`src/rtl/hazard_stall_ctrl.sv`:
```
// Hazard and stall controller for the five-stage RV32I pipeline: load-use bubbles,
// memory wait-state freezes, taken-branch flushes, performance counters and hang flag.

package regfilemux;
  typedef enum logic [3:0] {
    alu_out  = 4'b0000,
    br_en    = 4'b0001,
    u_imm    = 4'b0010,
    lw       = 4'b0011,
    pc_plus4 = 4'b0100,
    lb       = 4'b0101,
    lbu      = 4'b0110,
    lh       = 4'b0111,
    lhu      = 4'b1000
  } regfilemux_sel_t;
endpackage

module hazard_stall_ctrl #(
  parameter int HANG_LIMIT = 1024,
  parameter int CNT_W      = 32
) (
  input  logic                       clk,
  input  logic                       rst,
  input  regfilemux::regfilemux_sel_t ID_EX_regfile_sel,
  input  logic [4:0]                 ID_EX_rd,
  input  logic                       ID_EX_load_regfile,
  input  logic [4:0]                 IF_ID_rs1,
  input  logic [4:0]                 IF_ID_rs2,
  input  logic                       IF_ID_use_rs1,
  input  logic                       IF_ID_use_rs2,
  input  logic                       br_taken,
  input  logic                       imem_resp,
  input  logic                       dmem_req,
  input  logic                       dmem_resp,
  output logic                       load_pc,
  output logic                       load_if_id,
  output logic                       load_id_ex,
  output logic                       load_ex_mem,
  output logic                       load_mem_wb,
  output logic                       flush_if_id,
  output logic                       flush_id_ex,
  output logic [CNT_W-1:0]           stall_cnt,
  output logic [CNT_W-1:0]           lu_cnt,
  output logic [CNT_W-1:0]           flush_cnt,
  output logic                       hang
);

  localparam int RUN_W = $clog2(HANG_LIMIT) + 1;
  localparam logic [RUN_W-1:0] RUN_LIMIT = RUN_W'(HANG_LIMIT);

  typedef enum logic [1:0] {RUN, LOAD_STALL, MEM_STALL} state_t;

  state_t           state_q, state_d;
  logic             lu_done_q, lu_done_d;
  logic [CNT_W-1:0] stall_cnt_q, stall_cnt_d;
  logic [CNT_W-1:0] lu_cnt_q, lu_cnt_d;
  logic [CNT_W-1:0] flush_cnt_q, flush_cnt_d;
  logic [RUN_W-1:0] run_cnt_q, run_cnt_d;
  logic             hang_q, hang_d;

  logic is_load, lu_haz, mem_wait;

  always_comb begin
    is_load  = ID_EX_regfile_sel inside {regfilemux::lw, regfilemux::lb, regfilemux::lbu,
                                         regfilemux::lh, regfilemux::lhu};
    lu_haz   = is_load && ID_EX_load_regfile && (ID_EX_rd != 5'd0) &&
               ((IF_ID_use_rs1 && (IF_ID_rs1 == ID_EX_rd)) ||
                (IF_ID_use_rs2 && (IF_ID_rs2 == ID_EX_rd)));
    mem_wait = !imem_resp || (dmem_req && !dmem_resp);
  end

  always_comb begin
    load_pc     = 1'b0;
    load_if_id  = 1'b0;
    load_id_ex  = 1'b0;
    load_ex_mem = 1'b0;
    load_mem_wb = 1'b0;
    flush_if_id = 1'b0;
    flush_id_ex = 1'b0;
    state_d     = state_q;
    lu_done_d   = lu_done_q;
    stall_cnt_d = stall_cnt_q;
    lu_cnt_d    = lu_cnt_q;
    flush_cnt_d = flush_cnt_q;
    run_cnt_d   = run_cnt_q;
    hang_d      = hang_q;

    if (rst) begin
      if (mem_wait) begin
        // Freeze everything; lu_done is untouched so a pending bubble resumes afterward.
        state_d     = MEM_STALL;
        stall_cnt_d = (stall_cnt_q == '1) ? stall_cnt_q : stall_cnt_q + 1'b1;
        run_cnt_d   = (run_cnt_q == RUN_LIMIT) ? run_cnt_q : run_cnt_q + 1'b1;
      end else begin
        run_cnt_d = '0;
        if (br_taken) begin
          {load_pc, load_if_id, load_id_ex, load_ex_mem, load_mem_wb} = '1;
          flush_if_id = 1'b1;
          flush_id_ex = 1'b1;
          state_d     = RUN;
          lu_done_d   = 1'b0;
          flush_cnt_d = (flush_cnt_q == '1) ? flush_cnt_q : flush_cnt_q + 1'b1;
        end else if (lu_haz && (state_q != LOAD_STALL) && !lu_done_q) begin
          load_id_ex  = 1'b1;
          flush_id_ex = 1'b1;
          load_ex_mem = 1'b1;
          load_mem_wb = 1'b1;
          state_d     = LOAD_STALL;
          lu_done_d   = 1'b1;
          lu_cnt_d    = (lu_cnt_q == '1) ? lu_cnt_q : lu_cnt_q + 1'b1;
        end else begin
          {load_pc, load_if_id, load_id_ex, load_ex_mem, load_mem_wb} = '1;
          state_d   = RUN;
          lu_done_d = 1'b0;
        end
      end
      if (run_cnt_d == RUN_LIMIT) hang_d = 1'b1;
    end
  end

  always_ff @(posedge clk) begin
    if (!rst) begin
      state_q     <= RUN;
      lu_done_q   <= 1'b0;
      stall_cnt_q <= '0;
      lu_cnt_q    <= '0;
      flush_cnt_q <= '0;
      run_cnt_q   <= '0;
      hang_q      <= 1'b0;
    end else begin
      state_q     <= state_d;
      lu_done_q   <= lu_done_d;
      stall_cnt_q <= stall_cnt_d;
      lu_cnt_q    <= lu_cnt_d;
      flush_cnt_q <= flush_cnt_d;
      run_cnt_q   <= run_cnt_d;
      hang_q      <= hang_d;
    end
  end

  assign stall_cnt = stall_cnt_q;
  assign lu_cnt    = lu_cnt_q;
  assign flush_cnt = flush_cnt_q;
  assign hang      = hang_q;

endmodule

```
`config.mk`:
```
export PLATFORM = asap7
export DESIGN_NAME = hazard_stall_ctrl
export DESIGN_NICKNAME = d
export VERILOG_FILES = /design/src/rtl/hazard_stall_ctrl.sv
export SDC_FILE = /design/constraint.sdc
export NUM_CORES = 1
export LEC_CHECK = 0
export ABC_CLOCK_PERIOD_IN_PS = 910
export BUFFER_PORTS_ARGS = -buffer_cell BUFx2_ASAP7_75t_R
export CORE_ASPECT_RATIO = 0.8
export CORE_UTILIZATION = 55
export CORNER = TC
export CTS_CLUSTER_SIZE = 25
export DETAILED_ROUTE_END_ITERATION = 16
export GPL_TIMING_DRIVEN = 1
export PLACE_DENSITY = 0.81
export SYNTH_ARGS = -nofsm -noshare
export SYNTH_HDL_FRONTEND = slang
export SYNTH_SLANG_ARGS = --single-unit
export TNS_END_PERCENT = 100
```
`constraint.sdc`:
```
# times in ps, capacitances in fF
create_clock -name clk -period 910 [get_ports clk]
set_input_delay 45.5 -clock clk [delete_from_list [all_inputs] [get_ports clk]]
set_output_delay 45.5 -clock clk [all_outputs]
set_load 0.5 [all_outputs]
```
# After elaboration in Yosys (flattened, before gate mapping)
# Index checks and enable logic that the tools add are counted.
# Widths: inputs -> output; s select.
# word_totals
latch_bits,0
out_inout_bits,104
elab_cells,70
mem_bits_ro,0
input_bits,28
mem_bits_rw,0
n_memories,0
ff_bits,111
# classes
mul,0
bitwise_logic,6
eq_ne,13
n_mux,20
div_mod_pow,0
order_cmp,0
reduce_logical,19
add_sub_neg,4
n_shift,0
# op_table
cell,n
$add 32x1->32 const B,3
$eq 32x32->1 const B,3
$mux 11,3
$eq 11x11->1 const B,2
$mux 1,16
$eq 4x3->1 const B,3
$add 11x1->11 const B,1
$eq 5x5->1,2
$reduce_bool 5->1,2
$logic_and 1x1->1,8
$not 1->1,6
$eq 4x2->1 const B,1
$eq 4x4->1 const B,1
$reduce_and 4->1,1
$logic_not 1->1,3
$reduce_and 3->1,1
$reduce_or 3->1,1
$logic_or 1x1->1,2
$mux 2,1
$ne 2x1->1 const B,1
$reduce_and 2->1,1

# Logic depth before layout (Yosys ltp)
# Gate-level depths: netlist of the first run.
# logic_depth
word_depth,11
mapped_depth,10
ltp_nobuf,6

# Worst setup path after synthesis of the first run
# Ideal clock, no wire load.
# synth_path
path_type,register -> register
from,reg stall_cnt_q[3] (netlist: stall_cnt[3])
to,reg stall_cnt_q[23] (netlist: stall_cnt[23])
t_required_ps,888.6
synth_period_minus_slack_ps,367.7
setup_time_ps,21.4
n_path_buf,2
slack_ps,542.3
path_stages_with_launch,9
t_arrival_ps,346.3
path_cell_list,DFFHQNx1 OR5x1 OR5x1 BUFx3 OR4x1 OR3x1 BUFx6f OR3x1 AOI21x1
# synth_between
elab_chain_len,3
elab_cells_between_ends,4
cone_classes,add/sub: 1; eq/ne: 1; bitwise: 1; reduce/logical: 1
# synth_rtl
element,line,rtl
start: declaration,55,"logic [CNT_W-1:0] stall_cnt_q, stall_cnt_d;"
start signal: assignment,133,stall_cnt_q <= stall_cnt_d;
"parallel branches: the longest is 3 deep, another holds $add 32x1->32",n/a,
# Parallel ways; which one is timed is not known.
# A chain may end at the register's enable or synchronous reset.

# Worst setup path after layout of the first run
# layout_path
from,reg lu_cnt_q[2] (netlist: lu_cnt[2])
to,reg lu_cnt_q[17] (netlist: lu_cnt[17])
# layout_between
elab_chain_len,3
elab_cells_between_ends,4
cone_classes,add/sub: 1; eq/ne: 1; bitwise: 1; reduce/logical: 1
# layout_rtl
element,line,rtl
start: declaration,56,"logic [CNT_W-1:0] lu_cnt_q, lu_cnt_d;"
start signal: assignment,134,lu_cnt_q <= lu_cnt_d;
"parallel branches: the longest is 3 deep, another holds $add 32x1->32",n/a,
# Parallel ways; which one is timed is not known.

==> results.txt, run 1 <==
----------------------------------------------------
[STA]
  Setup repair after global routing missed its margin ... no
  Final hold violation count ... 0
  Setup violations, final ... 0
  Time the final worst path needs with I/O delays and setup ... 450.1 ps
  Max transition margin ... 27.74%
  Hold Slack ... 10.34 ps
  Fin crit share ... 49.46%
  Worst clock skew ... 5.724 ps
  Slew of the pin with the lowest slew margin ... 231.2 ps
  Accumulated negative setup slack ... 0 ps
  Maximum achievable frequency ... 2222 MHz
  Pins over their slew limit ... 0

[Floorplanning]
  Initial core utilization ... 56.71%
  Width of the die ... 15.87 um
  Die Outline Area ... 207.9 um2
  Core outline area ... 149.3 um2
  Num rows ... 40
  Vertical die dimension ... 13.10 um
  Number of primary I/O pins ... 132

[Power and ir drop]
  Max rail drop VDD ... 0.9968 mV
  Pwr Density ... 2440 nW/um2
  Reported leakage power ... 91.56 nW
  Power Total ... 0.2330 mW

[Clock network]
  Clock Sink Count ... 111
  H-tree depth ... 3
  Total clock buffers created by CTS ... 9
  Clock tree from TritonCTS ... built
  Clock insertion delay at the later pin of the skew report ... 69 ps
  Post-CTS setup-driven buffer insertion count ... 0
  Post-CTS Resized ... 0
  Hold bufs inserted after CTS ... 0
  Clock Tree Root ... BUFx4_ASAP7_75t_R
  Clock-pin slew of the registers on the worst-case setup and hold paths ... 28 ps
  Clock buffer depth ... 2

[Detailed routing]
  Final Routed Wirelength ... 1.653 mm
  Total number of vias ... 6,316
  Post-DRT Antenna Nets ... 0
  Total iterations of the first detailed-routing run ... 4
  Remaining routing DRC violations ... 0
  Detailed-route vias per instance ... 7.276
  M3 routed WL ... 772 um
  M2 Routed Length ... 639 um
  Number of DRC violations after detailed-routing iteration 0 ... 145
  DR WL M4 ... 188 um
  WL per Instance ... 1.904 um

[Cells and area]
  Most common cell after layout, fill and taps aside ... BUFx2_ASAP7_75t_R
  Layout cell share with drive strength beyond 1 ... 36.04%
  Highest-count cells in the layout ignoring fill and taps ... BUFx2_ASAP7_75t_R (133), DFFHQNx1_ASAP7_75t_R (111), INVx1_ASAP7_75t_R (110)
  Nets ... 813
  Antenna Cells ... 0
  Number of filler instances in the final layout ... 777
  Area added between synthesis and finish ... 12.79%
  Total area of sequential cells ... 32.37 um2
  Multi-input gate area in the final layout ... 44.85 um2
  Post-Layout Cell Count ... 868

[Setup path]
  Category of the worst setup path capture point ... flop
  Data required time at the worst endpoint ... 965 ps
  Biggest cell delay along the critical path ... 117 ps
  Cell depth of the worst flop-to-flop path ... 6
  Critical R2R Capture ... lu_cnt[17]
  Top fanout value on the critical path ... 29
  Critical R2R Launch ... lu_cnt[2]
  Flop-to-flop setup slack ... 460 ps
  Worst Path Arrival ... 505 ps
  Master of the slowest instance on the critical path ... OR5x1_ASAP7_75t_R
  Buffers plus inverters on the worst setup path ... 0
  Cell family with most CP delay ... simple AND/OR/NAND/NOR gates
  Ordered list of cells on the worst path ... OR5x1 -> OR5x1 -> NOR3x1 -> OR5x1 -> OR4x1 -> AND3x1
  Critical path start-end classification ... flop to flop
  CP dominant cell by count ... OR5x1_ASAP7_75t_R
  Critical Path Source Type ... flop

[Placement]
  Inst Count DP ... 854
  IO Port Bufs ... 131
  Global placement routability congestion ... 0.5621
  HPWL after detailed placement ... 1.276 mm

[Global route]
  GRT Residual Overflow ... 0
  Overall global routing resource usage ... 9.816%
  Global-route wire length before repair ... 2.679 mm
  M3 demand-to-capacity share in global routing ... 19.49%
  Vias in the first global route ... 6,033
  M4 usage in global routing ... 4.524%
  Peak-usage layer in the global routing report ... M2
  Global routing usage on M2 ... 21.64%
  Largest net degree at the start of global routing ... 63

[Logic synthesis]
  Post-Synthesis Mean Instance Area ... 0.1252 um2
  Count of yosys warnings during synthesis ... 1
  Number of instances in the synthesized netlist ... 676
  Part of the Yosys area used for sequential elements ... 38.23%
  Netlist Area Pre-Place ... 84.67 um2
  Synth unique cells ... 31
  Flops & latches, synth ... 111
  Syn Nets ... 704

[Run status]
  Status ... completed

[Run]
  Max-cap viol count ... 0

[Hold path]
  Hold crit path type ... input pin to flop
  WHS Path Cells ... 3
  Hold-critical path endpoint ... run_cnt_q[1]
  Hold path startpoint ... imem_resp

----------------------------------------------------
state kept, by name, indices dropped and copies added, names as in the netlist:
register / flops
lu_done_q: 1
run_cnt_q: 11
lu_cnt: 32
stall_cnt: 32
hang: 1
state_q: 2
flush_cnt: 32
worst reg2reg max path, delay by kind of cell, from the launching register on:
kind | cells | stage delay, ps
and+or+nand+nor | 6 | 369
DFF | 1 | 69
cell type report:
type / count / area share [%]
inverter: 110 / 5.038
clock buffer: 14 / 1.573
multi-input combinational: 421 / 46.96
timing repair buffer: 132 / 10.09
tap: 80 / 2.443
sequential: 111 / 33.89
logic make-up (layout without fill, tap and decap cells):
logic type | count (synthesis) | after routing | share of synthesized area [%]
and+or+nand+nor | 247 | 247 | 27.45
buffers and inverters | 144 | 256 | 8.800
adders and majority gates | 1 | 1 | 0.1550
AOI/OAI and AO/OA | 142 | 142 | 19.49
DFF | 111 | 111 | 38.23
xor gates and xnor gates | 31 | 31 | 5.872
power by group:
part / total, mW / internal, mW / switching [mW] / leakage [nW]
combinational: 0.0153 / 0.00712 / 0.00810 / 65.5
sequential: 0.145 / 0.144 / 0.000921 / 24.3
clock: 0.0728 / 0.0287 / 0.0441 / 1.79
worst max-delay path by stage:
stage | startpoint | to | slack [ps] | cells past startpoint
final | lu_cnt[2] | lu_cnt[17] | 460 | 6
after global routing | lu_cnt[2] | lu_cnt[24] | 444 | 6
after CTS | lu_cnt[2] | lu_cnt[17] | 464 | 6
after detailed placement | lu_cnt[2] | lu_cnt[0] | 463 | 6
after global placement | lu_cnt[2] | lu_cnt[24] | 470 | 6
after floorplan | stall_cnt[3] | stall_cnt[23] | 542 | 8
through the flow:
stage	cell area, um2	util [%]	setup WS (ps)
final	95.50	63.96	459.9
after global routing	95.50	63.96	443.8
after CTS	95.50	63.96	464.0
after detailed placement	94.00	62.96	463.3
after global placement	94.00	62.96	470.0
after floorplan	84.67	-	542.3
per-layer routing:
metal / share of wire, % / vias to the layer above
M7: 0 / -
M6: 0 / 0
M5: 3.2 / 0
M4: 11 / 79
M3: 47 / 389
M2: 39 / 3320
M1: - / 2528
cell usage after synthesis:
| master | count | area [um2] |
|---|---|---|
| AOI21x1_ASAP7_75t_R | 13 | 1.516 |
| OR3x1_ASAP7_75t_R | 50 | 4.374 |
| AOI211x1_ASAP7_75t_R | 3 | 0.5249 |
| BUFx3_ASAP7_75t_R | 1 | 0.08748 |
| OR5x1_ASAP7_75t_R | 11 | 1.283 |
| DFFHQNx1_ASAP7_75t_R | 111 | 32.37 |
| AND4x1_ASAP7_75t_R | 10 | 1.021 |
| NOR3x1_ASAP7_75t_R | 8 | 1.283 |
| NOR2x1_ASAP7_75t_R | 18 | 1.575 |
| AO22x1_ASAP7_75t_R | 1 | 0.1312 |
| OA31x2_ASAP7_75t_R | 1 | 0.2187 |
| MAJx2_ASAP7_75t_R | 1 | 0.1312 |
| AO21x1_ASAP7_75t_R | 23 | 2.012 |
| AO31x2_ASAP7_75t_R | 3 | 0.6998 |
| XOR2x2_ASAP7_75t_R | 3 | 0.4811 |
| AND2x2_ASAP7_75t_R | 32 | 2.799 |
| AO32x1_ASAP7_75t_R | 3 | 0.3499 |
| OR2x2_ASAP7_75t_R | 26 | 2.274 |
| AOI22x1_ASAP7_75t_R | 1 | 0.1458 |
| XNOR2x2_ASAP7_75t_R | 28 | 4.491 |
| OA22x2_ASAP7_75t_R | 1 | 0.1458 |
| BUFx2_ASAP7_75t_R | 31 | 2.260 |
| OA211x2_ASAP7_75t_R | 37 | 4.316 |
| AND3x1_ASAP7_75t_R | 42 | 3.674 |
| OA21x2_ASAP7_75t_R | 6 | 0.6124 |
| OR4x1_ASAP7_75t_R | 32 | 3.266 |
| NAND2x1_ASAP7_75t_R | 14 | 1.225 |
| AND5x1_ASAP7_75t_R | 4 | 0.4666 |
| BUFx6f_ASAP7_75t_R | 2 | 0.2916 |
| OAI21x1_ASAP7_75t_R | 50 | 5.832 |
| INVx1_ASAP7_75t_R | 110 | 4.811 |
Power figures use the tool's default switching activity.
==> inputs of run 2 (changes only) <==
--- a/config.mk
+++ b/config.mk
@@ -5,15 +5,15 @@
 export SDC_FILE = /design/constraint.sdc
 export NUM_CORES = 1
 export LEC_CHECK = 0
-export ABC_CLOCK_PERIOD_IN_PS = 910
+export ABC_CLOCK_PERIOD_IN_PS = 405
 export BUFFER_PORTS_ARGS = -buffer_cell BUFx2_ASAP7_75t_R
 export CORE_ASPECT_RATIO = 0.8
-export CORE_UTILIZATION = 55
+export CORE_UTILIZATION = 51
 export CORNER = TC
 export CTS_CLUSTER_SIZE = 25
 export DETAILED_ROUTE_END_ITERATION = 16
 export GPL_TIMING_DRIVEN = 1
-export PLACE_DENSITY = 0.81
+export PLACE_DENSITY = 0.79
 export SYNTH_ARGS = -nofsm -noshare
 export SYNTH_HDL_FRONTEND = slang
 export SYNTH_SLANG_ARGS = --single-unit
==> constraint.sdc (replaced) <==
# times in ps, capacitances in fF
create_clock -name clk -period 405 [get_ports clk]
set_input_delay 20.25 -clock clk [delete_from_list [all_inputs] [get_ports clk]]
set_output_delay 20.25 -clock clk [all_outputs]
set_load 0.5 [all_outputs]
==> results.txt, run 2 (synthesis gave the netlist of run 1 again) <==
----------------------------------------------------
[Floorplanning]
  Width of the die ... 16.41 um
  Vertical die dimension ... 13.52 um
  Initial core utilization ... 51.98%
  Num rows ... 42
  Number of primary I/O pins ... 132
  Die Outline Area ... 221.9 um2
  Core outline area ... 162.9 um2

[Global route]
  Global-route wire length before repair ... 2.818 mm
  GRT Residual Overflow ... 0
  Largest net degree at the start of global routing ... 42
  Overall global routing resource usage ... 9.602%
  Vias in the first global route ... 6,099

[Power and ir drop]
  Pwr Density ... 5794 nW/um2
  Reported leakage power ... 95.23 nW
  Max rail drop VDD ... 3.104 mV
  Clock power share ... 36.1%
  Comb pwr share ... 6.5%
  Net switching power ... 0.1281 mW
  Sequential cell fraction of total power ... 57.4%
  Int Pwr ... 0.4378 mW
  Switching power share of the total ... 22.63%

[STA]
  Time the final worst path needs with I/O delays and setup ... 366.6 ps
  Slew of the pin with the lowest slew margin ... 148.6 ps
  Accumulated negative setup slack ... 0 ps
  Setup violations, final ... 0
  Setup repair after global routing missed its margin ... no
  Final hold violation count ... 0
  Fin crit share ... 90.53%
  Max transition margin ... 53.55%
  Hold Slack ... 4.168 ps
  Pins over their slew limit ... 0
  Maximum achievable frequency ... 2728 MHz
  Worst clock skew ... 4.736 ps

[Detailed routing]
  Remaining routing DRC violations ... 0
  Final Routed Wirelength ... 1.710 mm
  Post-DRT Antenna Nets ... 0
  Total iterations of the first detailed-routing run ... 4
  Total number of vias ... 6,454
  WL per Instance ... 1.921 um
  Detailed-route vias per instance ... 7.252
  Number of DRC violations after detailed-routing iteration 0 ... 201

[Cells and area]
  Nets ... 829
  Highest-count cells in the layout ignoring fill and taps ... BUFx2_ASAP7_75t_R (135), DFFHQNx1_ASAP7_75t_R (111), INVx1_ASAP7_75t_R (110)
  Most common cell after layout, fill and taps aside ... BUFx2_ASAP7_75t_R
  Layout cell share with drive strength beyond 1 ... 37.47%
  Antenna Cells ... 0
  Area added between synthesis and finish ... 15.38%

[Placement]
  Global placement routability congestion ... 0.6137
  IO Port Bufs ... 131
  HPWL after detailed placement ... 1.322 mm

[Run]
  Max-cap viol count ... 0

[Hold path]
  Hold crit path type ... input pin to flop

[Setup path]
  Top fanout value on the critical path ... 12
  Worst Path Arrival ... 434 ps
  Critical path start-end classification ... flop to flop
  Ordered list of cells on the worst path ... OR5x1 -> OR5x1 -> OR4x1 -> OR3x1 -> OR4x1 -> AO21x1
  Critical Path Source Type ... flop
  Data required time at the worst endpoint ... 472 ps
  Category of the worst setup path capture point ... flop
  Biggest cell delay along the critical path ... 69 ps
  Master of the slowest instance on the critical path ... DFFHQNx1_ASAP7_75t_R

[Clock network]
  Clock Tree Root ... BUFx4_ASAP7_75t_R
  H-tree depth ... 3
  Post-CTS setup-driven buffer insertion count ... 0
  Clock insertion delay at the later pin of the skew report ... 69 ps
  Clock buffer depth ... 2
  Clock Sink Count ... 111
  Clock-pin slew of the registers on the worst-case setup and hold paths ... 31 ps
  Clock tree from TritonCTS ... built
  Total clock buffers created by CTS ... 9

[Run status]
  Status ... completed

----------------------------------------------------
-- run 2: cell count changes in the layout (fill, tap and decap cells not counted) --
cell                change
BUFx6f_ASAP7_75t_R      +1
BUFx2_ASAP7_75t_R       +2
INVx3_ASAP7_75t_R       +1
BUFx10_ASAP7_75t_R      +1
BUFx24_ASAP7_75t_R      +1
BUFx3_ASAP7_75t_R      +11
INVx5_ASAP7_75t_R       +1
-- run 2: worst max-delay path, delay by kind of cell (launching register included) --
| family | cells | cell delay, ps |
|---|---|---|
| compound gates | 1 | 24 |
| simple gates | 5 | 270 |
| flops | 1 | 69 |
-- run 2: layout make-up --
type / instances / area [um2]
inverter: 110 / 4.811
timing repair buffer: 148 / 11.04
clock buffer: 14 / 1.997
fill: 797 / 65.20
sequential: 111 / 32.37
multi-input combinational: 421 / 44.85
tap: 84 / 2.449
clock inverter: 2 / 0.1750
-- run 2: what timing repair did --
action                                  CTS  global route
hold endpoints to repair                  2             2
gates resized for setup                   0             0
endpoints found under the setup margin    0             0
hold buffers                              3             1
-- run 2: power by group through the flow --
stage | sequential [mW] | combinational [mW] | clock [mW]
detailed placement | 0.340 | 0.0360 | 0
global route | 0.325 | 0.0387 | 0.215
floorplan | 0.339 | 0.0270 | 0
finish | 0.325 | 0.0367 | 0.204
CTS | 0.325 | 0.0365 | 0.206
global placement | 0.340 | 0.0354 | 0
-- run 2: stage by stage --
step	power [mW]	util, %	area, um2	setup WS (ps)	cells
after floorplan	0.3664	-	84.67	37.27	676
after global placement	0.3750	58.46	95.22	49.55	870
after detailed placement	0.3756	58.46	95.22	44.37	870
after CTS	0.5674	59.93	97.61	39.95	889
after global routing	0.5786	59.97	97.69	31.13	890
final	0.5660	59.97	97.69	38.37	890
-- run 2: metal layers --
layer,vias to the layer above,GRT usage (%),wire length (um)
M1,2562,-,-
M2,3376,21.93,664
M3,427,18.40,802
M4,89,4.284,186
M5,0,2.368,56
M6,0,0,0
M7,-,0,0
-- run 2: path summary, 6_finish.rpt --
check | start | endpoint | slack (ps) | cells past startpoint
hold / removal | IF_ID_use_rs1 | state_q[0] | 4 | 3
setup / recovery | stall_cnt[3] | stall_cnt[30] | 38 | 6
hold reg to reg | lu_cnt[18] | lu_cnt[18] | 56 | 1
setup reg to reg | stall_cnt[3] | stall_cnt[30] | 38 | 6
==> inputs of run 3 (changes only) <==
--- a/config.mk
+++ b/config.mk
@@ -12,7 +12,7 @@
 export CORNER = TC
 export CTS_CLUSTER_SIZE = 25
 export DETAILED_ROUTE_END_ITERATION = 16
-export GPL_TIMING_DRIVEN = 1
+export GPL_TIMING_DRIVEN = 0
 export PLACE_DENSITY = 0.79
 export SYNTH_ARGS = -nofsm -noshare
 export SYNTH_HDL_FRONTEND = slang
==> constraint.sdc (replaced) <==
# times in ps, capacitances in fF
create_clock -name clk -period 405 [get_ports clk]
set_input_delay 81 -clock clk [delete_from_list [all_inputs] [get_ports clk]]
set_output_delay 81 -clock clk [all_outputs]
set_load 0.5 [all_outputs]
==> results.txt, run 3 (synthesis gave the netlist of run 1 again) <==
----------------------------------------------------
[Run status]
  Status ... completed

[Cells and area]
  Highest-count cells in the layout ignoring fill and taps ... BUFx2_ASAP7_75t_R (160), DFFHQNx1_ASAP7_75t_R (111), INVx1_ASAP7_75t_R (110)
  Number of filler instances in the final layout ... 814
  Post-Route Utilization ... 60.63%
  Nets ... 848
  Multi-input gate area in the final layout ... 44.91 um2
  Antenna Cells ... 0
  Most common cell after layout, fill and taps aside ... BUFx2_ASAP7_75t_R
  Area added between synthesis and finish ... 16.65%
  Total area of sequential cells ... 32.37 um2
  Layout cell share with drive strength beyond 1 ... 38.83%

[Global route]
  GRT Residual Overflow ... 0
  Global-route wire length before repair ... 2.950 mm
  Largest net degree at the start of global routing ... 17
  M4 usage in global routing ... 4.033%
  Peak-usage layer in the global routing report ... M2
  Global routing usage on M2 ... 23.05%
  M3 demand-to-capacity share in global routing ... 20.68%
  Overall global routing resource usage ... 10.33%
  Vias in the first global route ... 6,276

[Floorplanning]
  Die Outline Area ... 221.9 um2
  Initial core utilization ... 51.98%
  Num rows ... 42
  Width of the die ... 16.41 um
  Number of primary I/O pins ... 132
  Vertical die dimension ... 13.52 um
  Core outline area ... 162.9 um2

[Detailed routing]
  Remaining routing DRC violations ... 0
  Post-DRT Antenna Nets ... 0
  M3 routed WL ... 908 um
  Total iterations of the first detailed-routing run ... 6
  M2 Routed Length ... 688 um
  Total number of vias ... 6,590
  Number of DRC violations after detailed-routing iteration 0 ... 163
  WL per Instance ... 2.063 um
  Detailed-route vias per instance ... 7.258
  Final Routed Wirelength ... 1.873 mm
  DR WL M4 ... 218 um

[STA]
  Accumulated negative setup slack ... 0 ps
  Max transition margin ... 71.23%
  Fin crit share ... 96.59%
  Setup violations, final ... 0
  Slew of the pin with the lowest slew margin ... 92.06 ps
  Time the final worst path needs with I/O delays and setup ... 391.2 ps
  Worst clock skew ... 5.808 ps
  Maximum achievable frequency ... 2556 MHz
  Setup repair after global routing missed its margin ... no
  Pins over their slew limit ... 0
  Final hold violation count ... 0

[Setup path]
  Cell family with most CP delay ... simple AND/OR/NAND/NOR gates
  Worst setup path endpoint ... stall_cnt[23]
  Cell depth of the worst flop-to-flop path ... 8
  Flop-to-flop setup slack ... 14 ps
  Critical path start-end classification ... flop to flop
  Buffers plus inverters on the worst setup path ... 2
  Category of the worst setup path capture point ... flop
  Critical R2R Capture ... stall_cnt[23]
  Critical Path Source Type ... flop
  Biggest cell delay along the critical path ... 71 ps
  Worst Path Arrival ... 444 ps
  Path length in cells of the critical path ... 8
  Ordered list of cells on the worst path ... OR5x1 -> OR5x1 -> BUFx3 -> OR4x1 -> OR3x1 -> BUFx6f -> OR3x1 -> AOI21x1
  Master of the slowest instance on the critical path ... OR5x1_ASAP7_75t_R
  Critical R2R Launch ... stall_cnt[3]
  Top fanout value on the critical path ... 10
  Worst Setup SP ... stall_cnt[3]
  Data required time at the worst endpoint ... 458 ps

[Run]
  Max-cap viol count ... 0

[Placement]
  HPWL after detailed placement ... 1.448 mm
  IO Port Bufs ... 131
  Global placement routability congestion ... 0.5727

[Clock network]
  Total clock buffers created by CTS ... 9
  Clock Tree Root ... BUFx4_ASAP7_75t_R
  H-tree depth ... 3
  Clock Sink Count ... 111
  Clock-pin slew of the registers on the worst-case setup and hold paths ... 32 ps
  Hold bufs inserted after CTS ... 0
  Clock buffer depth ... 2
  Clock insertion delay at the later pin of the skew report ... 69 ps
  Clock tree from TritonCTS ... built

[Hold path]
  Hold crit path type ... input pin to flop

[Power and ir drop]
  Reported leakage power ... 96.68 nW
  Max rail drop VDD ... 2.007 mV
  Pwr Density ... 5571 nW/um2

----------------------------------------------------
==> run 3: cell types whose count changed in the layout (fill, tap and decap cells not counted), sizes merged <==
cell,delta
BUF,+19
INV,-1
==> run 3: layout make-up <==
type | count | area share (%)
clock buffers | 14 | 1.786
well taps | 84 | 2.480
inverters | 110 | 4.872
flip-flops and latches | 111 | 32.77
clock inverters | 1 | 0.07381
repair buffers | 134 | 9.935
multi-input cells | 421 | 45.47
plain buffers | 33 | 2.613
==> run 3: routing by layer <==
| metal | part of all wire, % | vias up |
|---|---|---|
| M7 | 0 | - |
| M6 | 0 | 0 |
| M5 | 3.1 | 0 |
| M4 | 12 | 80 |
| M3 | 48 | 463 |
| M2 | 37 | 3448 |
| M1 | - | 2599 |
==> run 3: worst register-to-register path, stage by stage (launching register included) <==
cell,delay (ps)
DFFHQNx1_ASAP7_75t_R,70
OR5x1_ASAP7_75t_R,71
OR5x1_ASAP7_75t_R,53
BUFx3_ASAP7_75t_R,26
OR4x1_ASAP7_75t_R,43
OR3x1_ASAP7_75t_R,39
BUFx6f_ASAP7_75t_R,27
OR3x1_ASAP7_75t_R,34
AOI21x1_ASAP7_75t_R,12
==> run 3: how the worst min path moves through the flow <==
stage                          endpoint     startpoint  slack (ps)  cells past startpoint
after floorplan           flush_cnt[31]  flush_cnt[31]          54                      1
after global placement    flush_cnt[31]  flush_cnt[31]          56                      1
after detailed placement     lu_cnt[18]     lu_cnt[18]          57                      1
after CTS                  run_cnt_q[1]      imem_resp          45                      3
after global routing       run_cnt_q[1]      imem_resp          44                      3
final                      run_cnt_q[1]      imem_resp          47                      3
==> run 3: where the power goes <==
| part | internal (mW) | total, mW | switching, mW |
|---|---|---|---|
| clock network | 0.0813 | 0.185 | 0.104 |
| logic | 0.0187 | 0.0397 | 0.0209 |
| registers | 0.324 | 0.325 | 0.00162 |
| total | 0.423 | 0.550 | 0.127 |
==> run 3: stage by stage <==
step | hold WS (ps) | std cells | cell area (um2) | total power [mW] | setup slack (ps)
floorplan | 54.25 | 676 | 84.67 | 0.3664 | 37.27
CTS | 44.81 | 907 | 98.65 | 0.5514 | 1.133
detailed placement | 57.39 | 891 | 96.67 | 0.3794 | -1.114
finish | 46.51 | 908 | 98.76 | 0.5503 | 13.83
global placement | 55.80 | 891 | 96.67 | 0.3788 | -0.6899
global route | 43.88 | 908 | 98.76 | 0.5615 | 3.149
==> run 3: what timing repair did <==
item / CTS / global route
endpoints found under the setup margin: 1 / 11
endpoints found under the hold margin: 0 / 0
gates resized for setup: 1 / 1
setup buffers: 1 / 2
pin swaps: 0 / 1
